`src/rtl/interrupt_sequencer_pkg.sv`:
```
// Shared types, vector constants and the level-to-mask helper for the interrupt sequencer.
// Nesting depth follows INT_SEQ_NEST_EN (defined: 3-deep stack, undefined: single context).
package interrupt_sequencer_pkg;

    typedef enum logic [2:0] {
        ST_IDLE    = 3'd0,
        ST_DRAIN   = 3'd1,
        ST_SAVE    = 3'd2,
        ST_VECTOR  = 3'd3,
        ST_RESTORE = 3'd4,
        ST_RESUME  = 3'd5
    } state_e;

    localparam logic [31:0] VEC_BASE   = 32'h0000_1000;
    localparam logic [31:0] VEC_STRIDE = 32'h0000_0010;

`ifdef INT_SEQ_NEST_EN
    localparam int MAXD = 3;
`else
    localparam int MAXD = 1;
`endif
    localparam logic [1:0] MAXD_D = 2'(MAXD);

    // Level 0 shifts by 3 and yields an empty mask.
    function automatic logic [2:0] onehot(input logic [1:0] l);
        return 3'b001 << (l - 2'd1);
    endfunction

endpackage

```
`src/rtl/interrupt_sequencer_int_ctx_stack.sv`:
```
// LIFO of saved interrupt contexts {level, EPC}, MAXD entries deep.
// Held as one shift vector with the top entry in the low bits.
module interrupt_sequencer_int_ctx_stack
    import interrupt_sequencer_pkg::*;
(
    input  logic        clk,
    input  logic        rst_n,
    input  logic        push,
    input  logic        pop,
    input  logic [1:0]  push_lvl,
    input  logic [31:0] push_epc,
    output logic [1:0]  top_lvl,
    output logic [31:0] top_epc,
    output logic [1:0]  depth
);

    localparam int CW = 34;
    localparam int SW = MAXD * CW;

    logic [SW-1:0] stk_q, stk_d;
    logic [1:0]    depth_q, depth_d;

    always_comb begin
        stk_d   = stk_q;
        depth_d = depth_q;
        if (push) begin
            stk_d   = (stk_q << CW) | SW'({push_lvl, push_epc});
            depth_d = depth_q + 2'd1;
        end else if (pop) begin
            stk_d   = stk_q >> CW;
            depth_d = depth_q - 2'd1;
        end
    end

    always_ff @(posedge clk or negedge rst_n) begin
        if (!rst_n) begin
            stk_q   <= '0;
            depth_q <= 2'd0;
        end else begin
            stk_q   <= stk_d;
            depth_q <= depth_d;
        end
    end

    assign {top_lvl, top_epc} = stk_q[CW-1:0];
    assign depth              = depth_q;

endmodule

```
`src/rtl/interrupt_sequencer.sv`:
```
// Sequences interrupt entry/return around the coprocessor; sole driver of its write strobes.
// INT_SEQ_NEST_EN enables nested handlers (IE re-enabled in VECTOR, EPC rewrite on RESUME).
//
// state   | meaning
// IDLE    | waiting for eret or an accepted interrupt request
// DRAIN   | stalled, waiting for pipe_idle
// SAVE    | write IRS/IE/EPC, push context
// VECTOR  | redirect fetch to the level's handler
// RESTORE | clear the level's IRS bit, pop context
// RESUME  | redirect fetch to the popped EPC, re-enable IE
module interrupt_sequencer
    import interrupt_sequencer_pkg::*;
(
    input  logic        clk,
    input  logic        rst_n,
    input  logic        en,
    input  logic        int_req,
    input  logic [1:0]  ints,
    input  logic        eret,
    input  logic        pipe_idle,
    input  logic [31:0] pc_next,
    output logic        stall,
    output logic        flush,
    output logic        redirect,
    output logic [31:0] redirect_pc,
    output logic        irs_set_en,
    output logic        irs_clr_en,
    output logic [2:0]  irs_w_mask,
    output logic        ie_w_en,
    output logic        ie_w_data,
    output logic        epc_w_en,
    output logic [31:0] epc_w_data,
    output logic [1:0]  depth,
    output logic        eret_err
);

    state_e      state_q, state_d;
    logic [1:0]  lvl_q, lvl_d;
    logic [31:0] pc_save_q, pc_save_d;
    logic        eret_err_q, eret_err_d;

    logic [1:0]  top_lvl;
    logic [31:0] top_epc;
    logic [1:0]  depth_w;

    logic        stall_s, flush_s, redirect_s, irs_set_s, irs_clr_s;
    logic        ie_en_s, ie_data_s, epc_en_s;
    logic [2:0]  mask_s;
    logic [31:0] rpc_s, epc_data_s;

    interrupt_sequencer_int_ctx_stack u_stack (
        .clk      (clk),
        .rst_n    (rst_n),
        .push     (en && (state_q == ST_SAVE)),
        .pop      (en && (state_q == ST_RESTORE)),
        .push_lvl (lvl_q),
        .push_epc (pc_save_q),
        .top_lvl  (top_lvl),
        .top_epc  (top_epc),
        .depth    (depth_w)
    );

    always_comb begin
        state_d    = state_q;
        lvl_d      = lvl_q;
        pc_save_d  = pc_save_q;
        eret_err_d = 1'b0;
        if (en) begin
            case (state_q)
                ST_IDLE: begin
                    if (eret) begin
                        if (depth_w != 2'd0) state_d = ST_RESTORE;
                        else                 eret_err_d = 1'b1;
                    end else if (int_req && (ints != 2'd0) && (depth_w < MAXD_D)) begin
                        state_d   = ST_DRAIN;
                        lvl_d     = ints;
                        pc_save_d = pc_next;
                    end
                end
                ST_DRAIN:   if (pipe_idle) state_d = ST_SAVE;
                ST_SAVE:    state_d = ST_VECTOR;
                ST_VECTOR:  state_d = ST_IDLE;
                // Keep the popped context so RESUME can redirect after the stack moves.
                ST_RESTORE: begin
                    state_d   = ST_RESUME;
                    lvl_d     = top_lvl;
                    pc_save_d = top_epc;
                end
                ST_RESUME:  state_d = ST_IDLE;
                default:    state_d = ST_IDLE;
            endcase
        end
    end

    always_ff @(posedge clk or negedge rst_n) begin
        if (!rst_n) begin
            state_q    <= ST_IDLE;
            lvl_q      <= 2'd0;
            pc_save_q  <= 32'd0;
            eret_err_q <= 1'b0;
        end else begin
            state_q    <= state_d;
            lvl_q      <= lvl_d;
            pc_save_q  <= pc_save_d;
            eret_err_q <= eret_err_d;
        end
    end

    always_comb begin
        stall_s    = 1'b0;
        flush_s    = 1'b0;
        redirect_s = 1'b0;
        rpc_s      = 32'd0;
        irs_set_s  = 1'b0;
        irs_clr_s  = 1'b0;
        mask_s     = 3'b000;
        ie_en_s    = 1'b0;
        ie_data_s  = 1'b0;
        epc_en_s   = 1'b0;
        epc_data_s = 32'd0;
        case (state_q)
            ST_DRAIN: stall_s = 1'b1;
            ST_SAVE: begin
                stall_s    = 1'b1;
                irs_set_s  = 1'b1;
                mask_s     = onehot(lvl_q);
                ie_en_s    = 1'b1;
                epc_en_s   = 1'b1;
                epc_data_s = pc_save_q;
            end
            ST_VECTOR: begin
                redirect_s = 1'b1;
                flush_s    = 1'b1;
                rpc_s      = VEC_BASE + (32'(lvl_q) * VEC_STRIDE);
`ifdef INT_SEQ_NEST_EN
                ie_en_s    = 1'b1;
                ie_data_s  = 1'b1;
`endif
            end
            ST_RESTORE: begin
                stall_s   = 1'b1;
                irs_clr_s = 1'b1;
                mask_s    = ~onehot(top_lvl);
            end
            ST_RESUME: begin
                redirect_s = 1'b1;
                flush_s    = 1'b1;
                rpc_s      = pc_save_q;
                ie_en_s    = 1'b1;
                ie_data_s  = 1'b1;
`ifdef INT_SEQ_NEST_EN
                // Outer handler's EPC goes back into the coprocessor for its own ERET.
                if (depth_w != 2'd0) begin
                    epc_en_s   = 1'b1;
                    epc_data_s = top_epc;
                end
`endif
            end
            default: ;
        endcase
    end

    assign stall       = stall_s;
    assign flush       = en & flush_s;
    assign redirect    = en & redirect_s;
    assign redirect_pc = en ? rpc_s : 32'd0;
    assign irs_set_en  = en & irs_set_s;
    assign irs_clr_en  = en & irs_clr_s;
    assign irs_w_mask  = en ? mask_s : 3'b000;
    assign ie_w_en     = en & ie_en_s;
    assign ie_w_data   = en & ie_data_s;
    assign epc_w_en    = en & epc_en_s;
    assign epc_w_data  = en ? epc_data_s : 32'd0;
    assign depth       = en ? depth_w : 2'd0;
    assign eret_err    = en & eret_err_q;

endmodule

```
`config.mk`:
```
export PLATFORM = ihp-sg13g2
export DESIGN_NAME = interrupt_sequencer
export DESIGN_NICKNAME = d
export VERILOG_FILES = /design/src/rtl/interrupt_sequencer_pkg.sv /design/src/rtl/interrupt_sequencer_int_ctx_stack.sv /design/src/rtl/interrupt_sequencer.sv
export SDC_FILE = /design/constraint.sdc
export NUM_CORES = 1
export LEC_CHECK = 0
export CORE_ASPECT_RATIO = 1.75
export CORE_MARGIN = 20
export CORE_UTILIZATION = 62
export CTS_CLUSTER_SIZE = 4
export DETAILED_ROUTE_END_ITERATION = 10
export DONT_BUFFER_PORTS = 1
export GPL_ROUTABILITY_DRIVEN = 0
export HOLD_SLACK_MARGIN = 0.03
export PLACE_DENSITY = 0.92
export REMOVE_ABC_BUFFERS = 1
export SETUP_SLACK_MARGIN = 0.4
export SLEW_MARGIN = 20
export SYNTH_ARGS = -nofsm -noshare
export SYNTH_HDL_FRONTEND = slang
export SYNTH_SLANG_ARGS = --single-unit
```
`constraint.sdc`:
```
create_clock -name clk -period 1.32 [get_ports clk]
set_input_delay 0.264 -clock clk [delete_from_list [all_inputs] [get_ports clk]]
set_output_delay 0.264 -clock clk [all_outputs]
set_load 0.005 [all_outputs]
```
* Yosys cells after proc, flatten, opt, wreduce, memory -nomap -nowiden
Index checks and enable logic that the tools add are counted.
** Word-level totals
- Register bits after elaboration :: 74
- Output and inout port bits :: 78
- Logic and storage cells :: 77
** Operators by class
- Add/subtract/negate cells :: 5
- Order comparisons :: 1
- Eq/ne operators :: 10
- Shift-type cells :: 2
- Multiplexer cells :: 32
- Bitwise operators :: 7
- Reductions and logical operators :: 14
** Operator list (count)
- 2-to-1 mux 32 bit :: 5
- case mux 32 bit (2 select lines) :: 2
- 2-to-1 mux 34 bit :: 2
- 2-to-1 mux 3 bit :: 5
- adder 13 x 6 -> 14 bit (first input constant) :: 1
- case mux 3 bit (4 select lines) :: 1
- 2-to-1 mux 1 bit :: 10
- 2-to-1 mux 2 bit :: 5
- AND reduction 4 bit :: 2
- nonzero test 2 bit :: 4
- bitwise AND 1 bit :: 6
- equality test 3 x 2 -> 1 bit (second input constant) :: 2
- equality test 3 bit (second input constant) :: 2
- != test 2 bit (second input constant) :: 3
- != test 3 bit (second input constant) :: 2
- case mux 3 bit (2 select lines) :: 1
- << shifter 1 x 2 -> 3 bit (first input constant) :: 2
- subtractor 2 x 1 -> 2 bit (second input constant) :: 3
- logical AND 1 bit :: 4
- case mux 2 bit (2 select lines) :: 1
- OR reduction 2 bit :: 2
- equality test 3 x 1 -> 1 bit (second input constant) :: 1
- logical NOT 3 bit :: 1
- inverter 3 bit :: 1
- other kinds (3) :: 3

* Depth between registers and ports, before layout
- Depth in word-level cells :: 6
- Depth in mapped cells :: 7
- Mapped depth without buffers :: 5

* Modules after synthesis
A second synthesis with hierarchy kept.
** Second synthesis, totals
- Cells, all modules :: 358
- Area, all modules :: 7120.1 um^2
** By module, submodules not included
- interrupt_sequencer :: instances 1, cells an instance 241, area each 4619.3 um^2, seq. area each 1861.6 um^2
- interrupt_sequencer_int_ctx_stack :: instances 1, cells an instance 117, area each 2500.8 um^2, seq. area each 1763.6 um^2

* Least setup slack after synthesis
OpenSTA, ideal clock, no wires.
- Kind :: reg-to-output
- Start point :: register state_q[0]
- End point :: output port epc_w_data[0]
- Data arrival time :: 0.821 ns
- Data required time :: 1.056 ns
- Slack :: 0.235 ns
- Stages on the path, launching flop included :: 8
- Cell sequence :: dfrbpq_1 buf_8 nand2b_1 nor2_2 buf_2 buf_8 and2_1 buf_1
** Between the ends
- Longest elaborated chain between the ends :: 3
** Ends and longest elaborated chain
- start: declaration :: RTL line interrupt_sequencer.sv:37 : state_e state_q, state_d;
- start signal: assignment :: RTL line interrupt_sequencer.sv:102 : state_q <= state_d;
- equality test 3 x 2 -> 1 bit :: RTL line interrupt_sequencer.sv:121 : case (state_q)
- 2-to-1 mux 32 bit :: RTL line interrupt_sequencer.sv:121
- 2-to-1 mux 32 bit :: RTL line interrupt_sequencer.sv:173 : assign epc_w_data = en ? epc_data_s : 32'd0;
- end: declaration :: RTL line interrupt_sequencer.sv:32 : output logic [31:0] epc_w_data,
No other way between the ends.

* Worst setup path after layout
- Start point :: register state_q[0]
- End point :: register u_stack.depth_q[1] (netlist: u_stack.depth[1])
** Between the ends
- Longest elaborated chain between the ends :: 3
- Elaborated cells on any way between the ends :: 6
- Those cells by class :: eq/ne (2); mux (1); reduce/logical (3)
** Ends and longest elaborated chain
- equality test 3 x 2 -> 1 bit or equality test 3 bit (tied branches) :: RTL line interrupt_sequencer.sv:54, interrupt_sequencer.sv:55
- logical AND 1 bit, on equally long branches :: RTL line interrupt_sequencer.sv:54, interrupt_sequencer.sv:55
- 2-to-1 mux 2 bit or nonzero test 2 bit (tied branches)
- end signal: assignment :: RTL line interrupt_sequencer_int_ctx_stack.sv:41 : depth_q <= depth_d;
- end: declaration :: RTL line interrupt_sequencer_int_ctx_stack.sv:21 : logic [1:0] depth_q, depth_d;
Several ways; a longest one is shown, not always the timed one.
A chain may end at the register's enable or synchronous reset.

==> metrics.cfg <==
[run_status]
outcome = complete, but fails checks
violations = fanout limit, setup timing

[clocking]
cts.path.max_buffers = 2
cts_buffers = 17
clk_latency_ns = 0.34
cts_tree = done
cts_root_buffer = buf_4
cts.clk_slew.worst_paths_ns = 0.04
htreeDepth = 4
numClockSinks = 74

[power]
p_total_mw = 9.87
vdd_drop_max_mv = 10.5
p_leak_nw = 217
p_per_area_nw_per_um2 = 1050

[global_routing]
grt_pass1_wl_mm = 24.0
gr-total-overflow = 0
grt_antenna_before_repair = 0
grt_pass1_vias = 2988
grt_max_degree = 75
grt_usage = 0.105

[placed_design]
pre_cts_ws_ns = 0.0838
portBuffers = 0
hpwlAfterDp_mm = 10.6
dp_cells = 349

[worst_setup_path]
worstPathMaxFanout = 2
crit_path_end_kind = flop
worst_setup_path_start_kind = flop
crit_arrival_ns = 1.76
critPathKind = reg2reg
required_ns = 1.53

[route]
dr_wl_metal3_mm = 6.28
vias = 3296
ant_nets = 0
routed_wl_mm = 19.0
vias_per_cell = 7.23
dr_wl_metal4_mm = 2.26
drt-metal2-wl_mm = 10.5
drt-initial-drc-count = 365
avgRoutedWirePerCell_um = 41.7
drc_errors = 0
dr.pass1.iters = 4

[sta]
slew_headroom = 0.907
fin_crit_ns = 1.55
maxSlewViolCount = 0
tightest_slew_ns = 0.234
finClkSkew_ns = 0.00627
hold_ws_ns = 0.0274
period_share = 1.18
fmax_ghz = 0.644
rsz0062_at_grt = true
timing.final.hold_violations = 0
drv_fanout = 1
setup-violations-final = 96
fin_ws_ns = -0.232

[die]
die_w_um = 121
core_um2 = 10900
ioPinCount = 118
rows = 36
start_util = 0.646
die-area_um2 = 21800
chipHeight_um = 181
tapCellCount = 0

[yosys]
yosys-top-cells-area = dfrbpq_1, mux2_1, and2_1
synthCells = 363
synth.top_cell.area_share = 0.515
synth_comb_area_leader = multiplexers
synthDistinctLibCells = 28
synthSimpleGateAreaFrac = 0.133
synth_compound_area_frac = 0.0881
synth-xor-area-share = 0.00618
yosys_warnings = 1
syn_area_um2 = 7040
synth_ff_type = dfrbpq_1
synthMuxAreaShare = 0.178
syn_avg_cell_area_um2 = 19.4
ys_ff_latch = 74
post-synth-top-area-cell = dfrbpq_1
seq_area_frac_synth = 0.515
netlist_top_cells_count = dfrbpq_1, mux2_1, and2_1
synth_most_common_cell = dfrbpq_1

[flow_run]
drv_cap = 0

[cells_and_area]
area_growth_pct = 33.0
post-route-util = 0.858
layout.cells.non_filler = 456
antenna_cells = 0
final_nets = 492
drive_gt1_frac = 0.360

[min_path]
hp-class = in2async

## worst max-delay path, cell delays in order (launching register included)
cell      delay (ns)
dfrbpq_2        0.19
nand2b_2        0.13
buf_1           0.08
buf_1           0.07
buf_2           0.08
buf_2           0.08
buf_1           0.07
buf_1           0.07
buf_1           0.07
buf_1           0.07
buf_1           0.06
buf_1           0.06
buf_1           0.07
buf_2           0.09
buf_8           0.08
nor2_2          0.07
xor2_1          0.11
## cells by family after synthesis
logic type | after synthesis
simple gates | 104
flops | 74
mux | 69
buf+inv | 60
compound gates | 53
xor+xnor | 3
## through the flow
stage	area (µm²)	TNS, ns
floorplan	6510	-16.34
global placement	6830	0
detailed placement	6830	0
CTS	8810	-0.787
global route	9360	-16.28
finish	9360	-9.49
## layout make-up
type	count	area (µm²)
clock buffers	17	392
repair buffers	124	2260
flip-flops and latches	74	3630
fillers	286	1550
clock inverters	6	32.7
inverters	6	43.5
multi-input cells	229	3000
## flip-flops by register name, summed over array words and instances, names as in the netlist
name / count
eret_err_q: 1
lvl_q: 2
pc_save_q: 32
state_q: 3
u_stack.depth: 2
u_stack.stk_q: 34
## layer usage
layer,global-route usage,part of all wire
Metal5,0,0.00068
Metal4,0.00911,0.12
Metal3,0.122,0.33
Metal2,0.309,0.55
## worst paths after layout
| path | cells after the start | slack, ns | end | startpoint |
|---|---|---|---|---|
| max in group asynchronous | 1 | 0.86 | u_stack.stk_q[15]$_DFFE_PN0P_ | rst_n |
| worst min register to register | 1 | 0.30 | u_stack.depth[1]$_DFFE_PN0P_ | u_stack.depth[1]$_DFFE_PN0P_ |
| worst max-delay path | 16 | -0.23 | u_stack.depth[1]$_DFFE_PN0P_ | state_q[0]$_DFFE_PN0P_ |
| worst min-delay path | 0 | 0.03 | pc_save_q[6]$_DFFE_PN0P_ | rst_n |
| worst max register to register | 16 | -0.23 | u_stack.depth[1]$_DFFE_PN0P_ | state_q[0]$_DFFE_PN0P_ |
| min in group clk | 2 | 0.13 | eret_err_q$_DFF_PN0_ | eret |
## power breakdown
group | switching [mW] | total (mW) | internal, mW
clock network | 0.625 | 1.55 | 0.927
logic | 1.39 | 3.65 | 2.26
registers | 0.442 | 4.67 | 4.23
total | 2.46 | 9.87 | 7.42
## what timing repair did
action / in CTS / in global routing
setup buffers: 56 / 24
pin swaps: 21 / 49
gates resized for setup: 157 / 56
hold buffers: 2 / 2
endpoints found under the hold margin: 2 / 2
endpoints found under the setup margin: 147 / 152
## placed cells by master, fill, tap and decap left out, drive strengths merged, types with 6 or more instances in the layout
cell type  count
nor2          13
o21ai          8
and2          64
dfrbpq        74
mux2          69
a21o          33
nand2          7
inv           12
a21oi          6
buf          137
Power figures use the tool's default switching activity.
